==> config.mk <==
export PLATFORM = ihp-sg13g2
export DESIGN_NAME = apb_arbiter_flat
export DESIGN_NICKNAME = d
export VERILOG_FILES = /design/src/rtl/apb_arbiter_if.sv /design/src/rtl/apb_arbiter.sv /design/src/flat_wrapper.sv
export SDC_FILE = /design/constraint.sdc
export NUM_CORES = 1
export LEC_CHECK = 0
export BUFFER_PORTS_ARGS = -buffer_cell sg13g2_buf_2
export CORE_MARGIN = 25
export CORE_UTILIZATION = 49
export CTS_CLUSTER_DIAMETER = 150
export DETAILED_ROUTE_END_ITERATION = 7
export PLACE_DENSITY = 0.79
export SLEW_MARGIN = 5
export SYNTH_ARGS = -nofsm -noshare
export SYNTH_HDL_FRONTEND = slang
export SYNTH_SLANG_ARGS = --single-unit
export TNS_END_PERCENT = 20
==> constraint.sdc <==
create_clock -name clk -period 3 [get_ports clk]
set_clock_uncertainty 0.15 [all_clocks]
set_input_delay 0.3 -clock clk [delete_from_list [all_inputs] [get_ports clk]]
set_output_delay 0.3 -clock clk [all_outputs]
set_load 0.01 [all_outputs]
==> src/rtl/apb_arbiter_if.sv <==
// -----------------------------------------------------------------------------
// apb_arbiter_if
//   Bundles the requester handshakes and the APB slave signals of
//   apb_arbiter. Signal names match the original flat port list.
//
//   Requester side : req0/req1, we0/we1, addr0/addr1, wdata0/wdata1  (in)
//                    ack0/ack1, err, rdata                           (out)
//   APB side       : paddr, pwrite, psel, penable, pwdata            (out)
//                    valid, prdata                                   (in)
//
//   modport master : view taken by the arbiter
//   modport slave  : opposite view (requesters + APB memory slave)
// -----------------------------------------------------------------------------
interface apb_arbiter_if #(
   parameter int ADDR_W = 32,
   parameter int DATA_W = 32
);
   // requester port 0 (instruction fetch) and port 1 (load/store)
   logic              req0;
   logic              req1;
   logic              we0;
   logic              we1;
   logic [ADDR_W-1:0] addr0;
   logic [ADDR_W-1:0] addr1;
   logic [DATA_W-1:0] wdata0;
   logic [DATA_W-1:0] wdata1;
   logic              ack0;
   logic              ack1;
   logic              err;
   logic [DATA_W-1:0] rdata;

   // APB towards the memory slave
   logic [ADDR_W-1:0] paddr;
   logic              pwrite;
   logic              psel;
   logic              penable;
   logic [DATA_W-1:0] pwdata;
   logic              valid;
   logic [DATA_W-1:0] prdata;

   modport master (
      input  req0, req1, we0, we1, addr0, addr1, wdata0, wdata1,
      input  valid, prdata,
      output ack0, ack1, err, rdata,
      output paddr, pwrite, psel, penable, pwdata
   );

   modport slave (
      output req0, req1, we0, we1, addr0, addr1, wdata0, wdata1,
      output valid, prdata,
      input  ack0, ack1, err, rdata,
      input  paddr, pwrite, psel, penable, pwdata
   );
endinterface

==> src/rtl/apb_arbiter.sv <==
// -----------------------------------------------------------------------------
// apb_arbiter
//   Two-port APB master sharing one APB memory slave between the
//   instruction-fetch port (port 0) and the load/store port (port 1).
//   Each port issues a req/ack transfer; the winner is registered onto the
//   APB bus, SETUP/ACCESS are sequenced, reads wait in RDWAIT for the
//   slave's valid and give up after TIMEOUT cycles with err=1, rdata='1.
//
//   Ports:
//     clk  - clock, all logic on posedge
//     rst  - asynchronous, active-high reset
//     bus  - apb_arbiter_if.master (requester handshakes + APB signals)
//
//   Parameters:
//     ADDR_W  - address width
//     DATA_W  - data width
//     TIMEOUT - max cycles in RDWAIT before an error ack (1..15)
//
//   Build option:
//     APB_ARB_RR_EN - defined: round-robin between the two ports on a tie.
//                     undefined: fixed priority, port 1 beats port 0.
// -----------------------------------------------------------------------------
module apb_arbiter #(
   parameter int          ADDR_W  = 32,
   parameter int          DATA_W  = 32,
   parameter int unsigned TIMEOUT = 4
) (
   input  logic          clk,
   input  logic          rst,
   apb_arbiter_if.master bus
);

   typedef enum logic [1:0] {
      IDLE   = 2'd0,
      SETUP  = 2'd1,
      ACCESS = 2'd2,
      RDWAIT = 2'd3
   } state_t;

   state_t            state_q;
   state_t            state_d;

   logic              grant_q;     // port currently being served
   logic [3:0]        cnt_q;       // RDWAIT cycles spent without valid

   logic              ack0_q;
   logic              ack1_q;
   logic              err_q;
   logic [DATA_W-1:0] rdata_q;
   logic [ADDR_W-1:0] paddr_q;
   logic              pwrite_q;
   logic [DATA_W-1:0] pwdata_q;

   logic              psel_c;
   logic              penable_c;

   logic              elig0;
   logic              elig1;
   logic              win;         // 0 = port 0, 1 = port 1
   logic              start;
   logic              timeout_hit;

   // A port whose ack is high this cycle sits out one cycle, so a held req
   // is only seen as a new request from the following cycle.
   assign elig0 = bus.req0 & ~ack0_q;
   assign elig1 = bus.req1 & ~ack1_q;
   assign start = (state_q == IDLE) & (elig0 | elig1);

   // Counter is compared one short of TIMEOUT because the ack is registered:
   // the last RDWAIT cycle is the one in which the counter reads TIMEOUT-1.
   assign timeout_hit = (cnt_q == 4'(TIMEOUT - 1));

`ifdef APB_ARB_RR_EN
   logic last_q;                   // port granted most recently

   always_comb begin
      if (elig0 & elig1) begin
         win = ~last_q;
      end else begin
         win = elig1;
      end
   end

   always_ff @(posedge clk or posedge rst) begin
      if (rst) begin
         last_q <= 1'b1;
      end else if (start) begin
         last_q <= win;
      end
   end
`else
   // Fixed priority: port 1 wins whenever it is eligible.
   always_comb begin
      win = elig1;
   end
`endif

   // ---------------------------------------------------------------------
   // FSM: state register
   // ---------------------------------------------------------------------
   always_ff @(posedge clk or posedge rst) begin
      if (rst) begin
         state_q <= IDLE;
      end else begin
         state_q <= state_d;
      end
   end

   // ---------------------------------------------------------------------
   // FSM: next state and APB strobes. Strobes decode straight from the
   // state so an asynchronous reset drops them immediately.
   // ---------------------------------------------------------------------
   always_comb begin
      state_d   = state_q;
      psel_c    = 1'b0;
      penable_c = 1'b0;
      case (state_q)
         IDLE: begin
            if (start) begin
               state_d = SETUP;
            end
         end
         SETUP: begin
            psel_c  = 1'b1;
            state_d = ACCESS;
         end
         ACCESS: begin
            psel_c    = 1'b1;
            penable_c = 1'b1;
            state_d   = pwrite_q ? IDLE : RDWAIT;
         end
         RDWAIT: begin
            if (bus.valid || timeout_hit) begin
               state_d = IDLE;
            end
         end
         default: begin
            state_d = IDLE;
         end
      endcase
   end

   // ---------------------------------------------------------------------
   // Datapath: grant capture, timeout counter, ack/err/rdata generation
   // ---------------------------------------------------------------------
   always_ff @(posedge clk or posedge rst) begin
      if (rst) begin
         grant_q  <= 1'b0;
         cnt_q    <= '0;
         ack0_q   <= 1'b0;
         ack1_q   <= 1'b0;
         err_q    <= 1'b0;
         rdata_q  <= '0;
         paddr_q  <= '0;
         pwrite_q <= 1'b0;
         pwdata_q <= '0;
      end else begin
         ack0_q <= 1'b0;
         ack1_q <= 1'b0;
         err_q  <= 1'b0;

         if (start) begin
            grant_q  <= win;
            pwrite_q <= win ? bus.we1    : bus.we0;
            paddr_q  <= win ? bus.addr1  : bus.addr0;
            pwdata_q <= win ? bus.wdata1 : bus.wdata0;
         end

         case (state_q)
            ACCESS: begin
               if (pwrite_q) begin
                  ack0_q <= ~grant_q;
                  ack1_q <= grant_q;
               end else begin
                  cnt_q <= '0;
               end
            end
            RDWAIT: begin
               if (bus.valid) begin
                  rdata_q <= bus.prdata;
                  ack0_q  <= ~grant_q;
                  ack1_q  <= grant_q;
               end else if (timeout_hit) begin
                  rdata_q <= '1;
                  err_q   <= 1'b1;
                  ack0_q  <= ~grant_q;
                  ack1_q  <= grant_q;
               end else begin
                  cnt_q <= cnt_q + 4'd1;
               end
            end
            default: begin
            end
         endcase
      end
   end

   assign bus.ack0    = ack0_q;
   assign bus.ack1    = ack1_q;
   assign bus.err     = err_q;
   assign bus.rdata   = rdata_q;
   assign bus.paddr   = paddr_q;
   assign bus.pwrite  = pwrite_q;
   assign bus.pwdata  = pwdata_q;
   assign bus.psel    = psel_c;
   assign bus.penable = penable_c;

endmodule

==> src/flat_wrapper.sv <==
// flat-port wrapper written by rule: the top's interface ports become plain ports
module apb_arbiter_flat 
#(
   parameter int          ADDR_W  = 32,
   parameter int          DATA_W  = 32,
   parameter int unsigned TIMEOUT = 4
)
  (clk, rst, bus_req0, bus_req1, bus_we0, bus_we1, bus_addr0, bus_addr1, bus_wdata0, bus_wdata1, bus_valid, bus_prdata, bus_ack0, bus_ack1, bus_err, bus_rdata, bus_paddr, bus_pwrite, bus_psel, bus_penable, bus_pwdata);
  apb_arbiter_if #(.ADDR_W(ADDR_W), .DATA_W(DATA_W)) bus_i ();
  input  logic clk;
  input  logic rst;
  input wire logic [$bits(bus_i.req0)-1:0] bus_req0;
  input wire logic [$bits(bus_i.req1)-1:0] bus_req1;
  input wire logic [$bits(bus_i.we0)-1:0] bus_we0;
  input wire logic [$bits(bus_i.we1)-1:0] bus_we1;
  input wire logic [$bits(bus_i.addr0)-1:0] bus_addr0;
  input wire logic [$bits(bus_i.addr1)-1:0] bus_addr1;
  input wire logic [$bits(bus_i.wdata0)-1:0] bus_wdata0;
  input wire logic [$bits(bus_i.wdata1)-1:0] bus_wdata1;
  input wire logic [$bits(bus_i.valid)-1:0] bus_valid;
  input wire logic [$bits(bus_i.prdata)-1:0] bus_prdata;
  output wire logic [$bits(bus_i.ack0)-1:0] bus_ack0;
  output wire logic [$bits(bus_i.ack1)-1:0] bus_ack1;
  output wire logic [$bits(bus_i.err)-1:0] bus_err;
  output wire logic [$bits(bus_i.rdata)-1:0] bus_rdata;
  output wire logic [$bits(bus_i.paddr)-1:0] bus_paddr;
  output wire logic [$bits(bus_i.pwrite)-1:0] bus_pwrite;
  output wire logic [$bits(bus_i.psel)-1:0] bus_psel;
  output wire logic [$bits(bus_i.penable)-1:0] bus_penable;
  output wire logic [$bits(bus_i.pwdata)-1:0] bus_pwdata;
  assign bus_i.req0 = bus_req0;
  assign bus_i.req1 = bus_req1;
  assign bus_i.we0 = bus_we0;
  assign bus_i.we1 = bus_we1;
  assign bus_i.addr0 = bus_addr0;
  assign bus_i.addr1 = bus_addr1;
  assign bus_i.wdata0 = bus_wdata0;
  assign bus_i.wdata1 = bus_wdata1;
  assign bus_i.valid = bus_valid;
  assign bus_i.prdata = bus_prdata;
  assign bus_ack0 = bus_i.ack0;
  assign bus_ack1 = bus_i.ack1;
  assign bus_err = bus_i.err;
  assign bus_rdata = bus_i.rdata;
  assign bus_paddr = bus_i.paddr;
  assign bus_pwrite = bus_i.pwrite;
  assign bus_psel = bus_i.psel;
  assign bus_penable = bus_i.penable;
  assign bus_pwdata = bus_i.pwdata;
  apb_arbiter #(.ADDR_W(ADDR_W), .DATA_W(DATA_W), .TIMEOUT(TIMEOUT)) u_core (.clk(clk), .rst(rst), .bus(bus_i));
endmodule
==> Word-level counts from Yosys, hierarchy flattened <==
Index checks and enable logic that the tools add are counted.
{ "totals": {"output_inout_bits": 102, "ff_bits": 107, "ramBits": 0, "latch_bits": 0, "romBits": 0, "n_memories": 0} }
{ "op_classes": {"n_eq_ne": 9, "n_reduce_logical": 8, "div_mod_pow": 0, "multipliers": 0, "n_mux": 26, "addsub": 1, "bitwise": 7, "n_lt_le_gt_ge": 0, "shift": 0} }
{ "op_table": {"columns": ["op", "n"], "rows": [
  ["32-bit two-way mux", 4],
  ["1-bit two-way mux", 12],
  ["4-bit two-way mux", 3],
  ["2-bit case mux with 4 select lines", 1],
  ["4-bit case mux with 2 select lines", 1],
  ["2-bit two-way mux", 3],
  ["2-bit != test (second input constant)", 3],
  ["4-bit by 1-bit adder with 4-bit output (second input constant)", 1],
  ["2-bit == test (second input constant)", 2],
  ["4-bit by 2-bit == test with 1-bit output (second input constant)", 1],
  ["2-bit by 1-bit != test with 1-bit output (second input constant)", 2],
  ["1-bit case mux with 2 select lines", 2],
  ["2-bit AND reduction", 2],
  ["4-bit AND reduction", 1],
  ["2-bit nonzero test", 2],
  ["1-bit bitwise AND", 3],
  ["1-bit inverter", 3],
  ["2-bit by 1-bit == test with 1-bit output (second input constant)", 1],
  ["2-bit logical NOT", 1],
  ["2-bit OR reduction", 1],
  ["1-bit logical OR", 1],
  ["1-bit bitwise OR", 1]
]} }

==> Longest topological paths before layout <==
Gate-level depths: netlist (run 1).
{ "depth": {"ltp_word": 6, "depth_mapped": 7} }

==> Worst setup path after synthesis (run 1) <==
Ideal clock, no wire load.
{ "synth_path": {"path_kind": "input port to flip-flop", "from": "input bus_req1", "to": "register u_core.pwdata_q[10] (netlist: u_core.bus.pwdata[10])", "setup_ns": 0.122, "n_path_buf": 4, "cell_stages": 7, "slack_ns": 1.740, "arrival_time_ns": 0.988, "path_cell_list": "nor2b_2 buf_8 o21ai_1 buf_8 buf_16 buf_16 mux2_1"} }
{ "synth_between": {"elab_chain_len": 3, "elab_cells_between_ends": 4, "cone_classes": "mux (1); bitwise (3)"} }
{ "synth_rtl": {"columns": ["element", "line", "rtl"], "rows": [
  ["start, declared", "flat_wrapper.sv:13", "input wire logic [$bits(bus_i.req1)-1:0] bus_req1;"],
  ["1-bit bitwise AND (*)", "apb_arbiter.sv:66", "assign elig1 = bus.req1 & ~ack1_q;"],
  ["1-bit bitwise OR", "apb_arbiter.sv:67", "assign start = (state_q == IDLE) & (elig0 | elig1);"],
  ["1-bit bitwise AND", "apb_arbiter.sv:67", null],
  ["end signal, assigned", "apb_arbiter.sv:166", "pwdata_q <= win ? bus.wdata1 : bus.wdata0;"],
  ["end, declared", "apb_arbiter.sv:52", "logic [DATA_W-1:0] pwdata_q;"]
]} }
Mark *: on every way between the ends. The rest lies on a longest branch, timed or not.
A chain may end at the register's enable or synchronous reset.

==> Worst setup path in the final report (run 1) <==
{ "layout_path": {"from": "register u_core.ack1_q (netlist: u_core.bus.ack1)", "to": "register u_core.pwdata_q[14] (netlist: u_core.bus.pwdata[14])"} }
{ "layout_between": {"elab_chain_len": 4, "elab_cells_between_ends": 5, "cone_classes": "mux (1); bitwise (4)"} }
{ "layout_rtl": {"columns": ["element", "line", "rtl"], "rows": [
  ["start, declared", "apb_arbiter.sv:47", "logic ack1_q;"],
  ["start signal, assigned", "apb_arbiter.sv:173", "ack1_q <= grant_q;"],
  ["start signal, assigned", "apb_arbiter.sv:182", "ack1_q <= grant_q;"],
  ["start signal, assigned", "apb_arbiter.sv:187", "ack1_q <= grant_q;"],
  ["1-bit inverter (*)", "apb_arbiter.sv:66", null],
  ["1-bit bitwise AND (*)", "apb_arbiter.sv:66", null],
  ["1-bit bitwise OR", "apb_arbiter.sv:67", null],
  ["1-bit bitwise AND", "apb_arbiter.sv:67", null]
]} }
Marked as above.

==> summary.md, run 1 <==
| Metric | Value |
|---|---|
| Share of layout cells above drive strength 1 | 38.14% |
| Yosys warnings | 1 |
| Initial antenna violation count | 0 |
| Post-Syn Area per Cell | 21.70 um^2 |
| VDD IR max | 5602 uV |
| GRT Metal2 Usage | 22.22% |
| Max-Cap Viols | 0 |
| Static leakage | 541.6 nW |
| Final hold vios | 0 |
| Clock-pin slew of the registers on the worst-case setup and hold paths | 0.03 ns |
| Cell variety after synth | 26 |
| Worst slew pin tran | 0.5127 ns |
| Synth Net Count | 620 |
| Fin. max-slew vios | 0 |
| Register area share after synthesis | 53.31% |
| Crit. End Element | flip-flop |
| Cells after synthesis | 453 |
| Chip height | 191.7 um |
| Cell Rows | 37 |
| Setup Buffers After CTS | 0 |
| Die X | 191.7 um |
| Violated checks | max-fanout violations |
| Crit path launch type | flip-flop |
| Final WL | 24120 um |
| Seq. cell area | between 5000 and 6000 um^2 |
| Htree depth | 4 |
| Drt pass-1 iters | 4 |
| Nets | a little over 900 |
| Synth Cell Area | approximately 10000 um^2 |
| Vias in the first global route | 4546 |
| Sink Count | ~110 |
| Post-route cell area | 12900 um^2 |
| Fmax | 530.5 MHz |
| Routed WL per cell | 31.61 um |
| Share of the synthesized area in the top cell type | 53.31% |
| Synth area leaders | dfrbpq_1 (53%), mux2_1 (24%), a21o_1 (4.8%) |
| Worst-Skew Late Latency | 0.30 ns |
| DRC viols | 0 |
| Total grt overflow | 0 |
| Hold Crit Class | in -> reg |
| Post_cts resized | 0 |
| Vias per cell | 5.651 |
| Critical path fanouts, max | 8 |
| CTS Hold Buffers Added | 0 |
| Gr usage total | roughly 8.5% |
| Filler cells | 908 |
| Tcrit/Tclk final | 62.83% |
| Metal3 usage | between 10% and 20% |
| Top Usage Layer GRT | Metal2 |
| TritonCTS Buffers | 17 |
| RSZ-0062 raised after global routing | false |
| Final setup viols | 0 |
| Multi-input gate area | between 3000 and 4000 um^2 |
| Total number of vias | about 4300 |
| Pin count of the biggest net entering global routing | 17 |
| CP Class | reg -> reg |
| Well tap count | 0 |
| Global-route wire length before repair | around 34000 um |
| Cell with the most instances after synthesis | mux2_1 |
| Gpl congestion | about 0.62 |
| Initial Util | ~50% |
| CTS tree | built |
| Max clock buf depth | 2 |
| Final TNS setup | 0 ns |
| Min cycle time layout | 1.885 ns |
| ANT cells | 0 |
| CP required | 3.03 ns |
| IO Pins | 269 |
| Worst EP arrival | roughly 1.9 ns |
| Yosys top cell by area | dfrbpq_1 |
| Metal4 Use GR | 0% |
| Slew headroom | 79.55% |
| Number of DRC markers in iteration 0 | around 270 |
| Dpl hpwl | 20520 um |
| Max-fanout violation count | 1 |
| Main flop type after synthesis | dfrbpq_1 |
| Commonest cells in the netlist | mux2_1 (130), dfrbpq_1 (107), a21o_1 (37), a21oi_1 (37), inv_1 (37) |
| Die area | 36730 um^2 |
| Routed Antenna Nets | 0 |
| Core area | 19740 um^2 |
| Root Driver | buf_8 |
| Area delta synth->final | 31.19% |
| Power Density | 501.4 nW/um^2 |
| Hold slack final | 0.05217 ns |
| Yosys reg bits | ~110 |
| Port bufs | 268 |
| Status | complete, but fails checks |
| Area of placed instances | roughly 12000 um^2 |
-- power by group --
| part | total (W) | internal, W | switching [W] |
|---|---|---|---|
| sequential | 0.00312 | 0.00286 | 0.000256 |
| combinational | 0.00215 | 0.00116 | 0.000993 |
| clock | 0.00120 | 0.000803 | 0.000397 |
-- kinds of logic (layout without fill, tap and decap cells) --
family | count (synthesis) | in the layout | share of synthesized area (%)
DFF | 107 | 107 | 53.31
buffers and inverters | 73 | 383 | 7.861
and+or+nand+nor | 32 | 32 | 3.100
muxes | 130 | 130 | 23.99
AOI/OAI and AO/OA | 110 | 110 | 11.59
xor gates and xnor gates | 1 | 1 | 0.1476
-- final timing paths --
kind	from	to	slack [ns]	depth (start not counted)
worst max-delay path	u_core.bus.ack1$_DFF_PP0_	u_core.bus.pwdata[14]$_DFFE_PP0P_	1.12	7
worst min-delay path	bus_prdata[1]	u_core.bus.rdata[1]$_DFFE_PP0P_	0.05	3
worst max register to register	u_core.bus.ack1$_DFF_PP0_	u_core.bus.pwdata[14]$_DFFE_PP0P_	1.12	7
worst min register to register	u_core.grant_q$_DFFE_PP0P_	u_core.bus.ack1$_DFF_PP0_	0.15	2
max in group asynchronous	rst	u_core.bus.paddr[14]$_DFFE_PP0P_	1.72	5
min in group asynchronous	rst	u_core.bus.pwdata[13]$_DFFE_PP0P_	0.20	2
-- critical path, cell delays in order (launching register included) --
cell	delay, ns
dfrbpq_1	0.19
nor2b_2	0.18
buf_1	0.22
buf_1	0.22
buf_1	0.24
buf_1	0.25
mux2_1	0.22
mux2_1	0.11
-- cell usage in the layout, fill, tap and decap left out, drive strengths merged --
master    n
a21o     37
a21oi    37
a221oi    1
a22oi     1
and2      5
buf     341
dfrbpq  107
inv      42
mux2    130
nand2     2
nand2b    3
nand3     3
nand3b    3
nor2      4
nor2b     5
nor3      1
nor4      4
o21ai    34
or2       1
or3       1
xor2      1
-- layer usage --
| layer | vias up | share of wire, % | wire (um) |
|---|---|---|---|
| Metal5 | - | 0 | 0 |
| Metal3 | 49 | 43 | 10410 |
| Metal1 | 2282 | - | - |
| Metal2 | 1981 | 55 | 13320 |
| Metal4 | 0 | 1.6 | 382 |
-- layout make-up --
type / instances / share of cell area (%)
flip-flops and latches: 107 / 40.64
clock inverters: 5 / 0.2110
repair buffers: 324 / 22.18
clock buffers: 17 / 5.810
inverters: 37 / 1.561
multi-input cells: 273 / 29.60
-- registers in the layout, summed over array words and instances, names as in the netlist --
| register | count |
|---|---|
| u_core.bus.rdata | 32 |
| u_core.bus.ack1 | 1 |
| u_core.cnt_q | 4 |
| u_core.bus.pwrite | 1 |
| u_core.bus.err | 1 |
| u_core.bus.ack0 | 1 |
| u_core.state_q | 2 |
| u_core.grant_q | 1 |
| u_core.bus.pwdata | 32 |
| u_core.bus.paddr | 32 |
-- per-stage QoR --
step | worst slack (ns) | power (W) | util, % | instances
6_report | 1.115 | 0.006467 | 65.35 | 763
4_1_cts | 1.088 | 0.006511 | 65.35 | 763
3_3_place_gp | 0.9606 | 0.005209 | 61.42 | 741
5_1_grt | 0.9754 | 0.006786 | 65.35 | 763
2_1_floorplan | 0.5036 | 0.004548 | - | 453
3_5_place_dp | 0.8994 | 0.005293 | 61.42 | 741
Note: power is estimated with default switching activity, not from simulation.
==> run 2: changes to the inputs <==
- ABC_AREA: unset -> 1
- CORE_UTILIZATION: 49 -> 44
- PLACE_DENSITY: 0.79 -> 0.75
- clock period: 3 -> 1.5 ns (I/O delays scaled with it)
==> summary.md, run 2 <==
| Metric | Value |
|---|---|
| Routed Antenna Nets | 0 (unchanged) |
| Tcrit/Tclk final | 95.31% (+32 points) |
| Critical path fanouts, max | 8 (unchanged) |
| Final setup viols | 0 (unchanged) |
| WL Metal3 | 14210 um (+36%) |
| Yosys top cell by area | dfrbpq_1 |
| Setup Buffers After CTS | 0 (unchanged) |
| ANT cells | 0 (unchanged) |
| Drt pass-1 iters | 5 (+1) |
| Initial antenna violation count | 0 (unchanged) |
| Worst slew pin tran | 0.2335 ns (-0.2792 ns) |
| Pin count of the biggest net entering global routing | 17 (unchanged) |
| Htree depth | 4 (unchanged) |
| Most common cell after layout, fill and taps aside | buf_2 |
| Root Driver | buf_8 |
| Min cycle time layout | 1.430 ns (-0.4553 ns) |
| Initial Util | 45.02% (-4.8 points) |
| Cell variety after synth | 21 (-19%) |
| Share of the synthesized area in the top cell type | 52.74% (-0.57 points) |
| Final hold vios | 0 (unchanged) |
| Cell Rows | 39 (+5.4%) |
| Static leakage | 554.7 nW (+2.4%) |
| CTS tree | built |
| R2R Setup Slk | 0.07 ns (-1.04 ns) |
| Global-route wire length before repair | 49690 um (+44%) |
| Violated checks | max-fanout violations |
| Clock-pin slew of the registers on the worst-case setup and hold paths | 0.03 ns (about the same) |
| Dpl hpwl | 21740 um (+5.9%) |
| Gpl congestion | 0.5948 (-4.8%) |
| Highest-count cells in the layout ignoring fill and taps | buf_2 (279), nand2_1 (278), dlygate4sd3_1 (162) |
| CP required | 1.52 ns (-1.51 ns) |
| Worst Hold End | u_core.state_q[0]$_DFFE_PP0P_ |
| Cell with the most instances after synthesis | nand2_1 |
| Worst-Skew Late Latency | 0.29 ns (about the same) |
| Routed WL per cell | 28.91 um (-8.5%) |
| Die area | 40120 um^2 (+9.2%) |
| CP Class | reg -> reg |
| Post-Syn Area per Cell | 14.34 um^2 (-34%) |
| Well tap count | 0 (unchanged) |
| Area delta synth->final | 60.88% |
| Hold Crit Class | in -> reg |
| Number of DRC markers in iteration 0 | 582 (+120%) |
| TritonCTS Buffers | 17 (unchanged) |
| Synth Cell Area | 9939 um^2 (+1.1%) |
| Vias per cell | 5.524 (-2.3%) |
| Total grt overflow | 0 (unchanged) |
| Crit. End Element | flip-flop |
| Metal4 wire length | 2998 um (+680%) |
| VDD IR max | 13920 uV (+150%) |
| Share of layout cells above drive strength 1 | 25.86% (-12 points) |
| Max-fanout violation count | 1 (unchanged) |
| Utilization after layout | 72.43% (+7.1 points) |
| Yosys warnings | 1 (unchanged) |
| Hold Crit Depth | 4 (+1) |
| DRC viols | 0 (unchanged) |
| Total number of vias | 6579 (+53%) |
| Gr usage total | 11.33% (+2.8 points) |
| Fmax | 699.5 MHz (+32%) |
| Chip height | 200.3 um (+4.5%) |
| Slew headroom | 90.69% (+11 points) |
| IO Pins | 269 (unchanged) |
| Vias in the first global route | 6573 (+45%) |
| Sink Count | 107 (unchanged) |
| Commonest cells in the netlist | nand2_1 (278), dfrbpq_1 (107), inv_1 (76) |
| Synth Net Count | 860 (+39%) |
| RSZ-0062 raised after global routing | false |
| Port bufs | 268 (unchanged) |
| Fin. max-slew vios | 0 (unchanged) |
| Core area | 22080 um^2 (+12%) |
| Nets | 1355 (+46%) |
| Max clock buf depth | 2 (unchanged) |
| Crit path launch type | flip-flop |
| Max-Cap Viols | 0 (unchanged) |
| Final WL | 34430 um (+43%) |
| Main flop type after synthesis | dfrbpq_1 |
| Register-to-Register Path Depth | 9 (+2) |
| Metal2 WL | 17220 um (+29%) |
| Hold path startpoint | bus_req0 |
| Register area share after synthesis | 52.74% (-0.57 points) |
| Power Density | 778.6 nW/um^2 (+55%) |
| Yosys reg bits | 107 (unchanged) |
| R2r startpoint | u_core.bus.ack1$_DFF_PP0_ |
| Final TNS setup | 0 ns (unchanged) |
| Status | complete, but fails checks |
| RR Endpoint | u_core.bus.pwdata[29]$_DFFE_PP0P_ |
| Worst EP arrival | 1.45 ns (-0.46 ns) |
| DR top layer | Metal5 |
| Cells after synthesis | 693 (+53%) |
| Hold slack final | 0.02032 ns (-0.03185 ns) |
| Synth area leaders | dfrbpq_1 (53%), nand2_1 (20%), o21ai_1 (6.0%) |
| Die X | 200.3 um (+4.5%) |
run 2: changes by cell type in the layout (fill, tap and decap cells not counted), sizes merged, moves of 34 or more:
cell,before,now
a21o,37,0
a21oi,37,2
dlygate4sd3,0,162
inv,42,81
mux2,130,0
nand2,2,280
nor3,1,35
run 2: per-stage QoR:
| stage | cell area (um^2) | instances | total power (W) | setup slack, ns |
|---|---|---|---|---|
| final | 15990 | 1191 | 0.01245 | 0.07038 |
| after global routing | 15990 | 1191 | 0.01306 | 0.02043 |
| after CTS | 15980 | 1191 | 0.01236 | 0.04495 |
| after detailed placement | 12560 | 1007 | 0.009645 | 0.1469 |
| after global placement | 12560 | 1007 | 0.009561 | 0.1732 |
| after floorplan | 9941 | 693 | 0.007986 | 0.05545 |
run 2: area by class of cell:
cell class / instances / area (um^2)
clock inverter: 5 / 27.22
timing repair buffer: 515 / 5768
fill: 887 / 6087
sequential: 107 / 5242
inverter: 76 / 415.5
clock buffer: 17 / 749.3
multi-input combinational: 471 / 3788
run 2: critical path, stage by stage, from the launching register on:
cell      delay [ns]
dfrbpq_1        0.19
nand2b_1        0.11
buf_4           0.14
buf_8           0.09
buf_1           0.13
buf_2           0.15
nand2_1         0.10
o21ai_1         0.09
nand2_1         0.11
nand2_1         0.06
run 2: cells by family after synthesis:
kind of cell	Yosys count	share of synthesized area, %
xor gates and xnor gates	1	0.1460
DFF	107	52.74
AOI/OAI and AO/OA	68	6.261
and+or+nand+nor	402	31.71
buffers and inverters	115	9.146
run 2: per-layer routing:
layer	track usage, %	vias to the layer above
Metal5	0	-
Metal4	1.698	2
Metal3	16.52	366
Metal2	28.60	3013
Metal1	-	3198
run 2: power breakdown:
part | internal (W) | switching, W
Clock | 0.00160 | 0.000826
Combinational | 0.00179 | 0.00214
Sequential | 0.00564 | 0.000444
Total | 0.00904 | 0.00341
run 2: how the worst max path moves through the flow:
stage	to	depth (start not counted)	startpoint
after floorplan	u_core.bus.ack0$_DFF_PP0_	1	rst
after global placement	u_core.bus.pwdata[5]$_DFFE_PP0P_	9	bus_req1
after detailed placement	u_core.bus.pwdata[5]$_DFFE_PP0P_	9	bus_req1
after CTS	u_core.bus.paddr[6]$_DFFE_PP0P_	8	u_core.bus.ack1$_DFF_PP0_
after global routing	u_core.bus.paddr[9]$_DFFE_PP0P_	8	u_core.bus.ack1$_DFF_PP0_
final	u_core.bus.pwdata[29]$_DFFE_PP0P_	9	u_core.bus.ack1$_DFF_PP0_
run 2: timing repair:
item	in CTS	in global routing
endpoints found under the setup margin	0	13
endpoints found under the hold margin	99	0
resized for setup	0	4
hold buffers	162	0
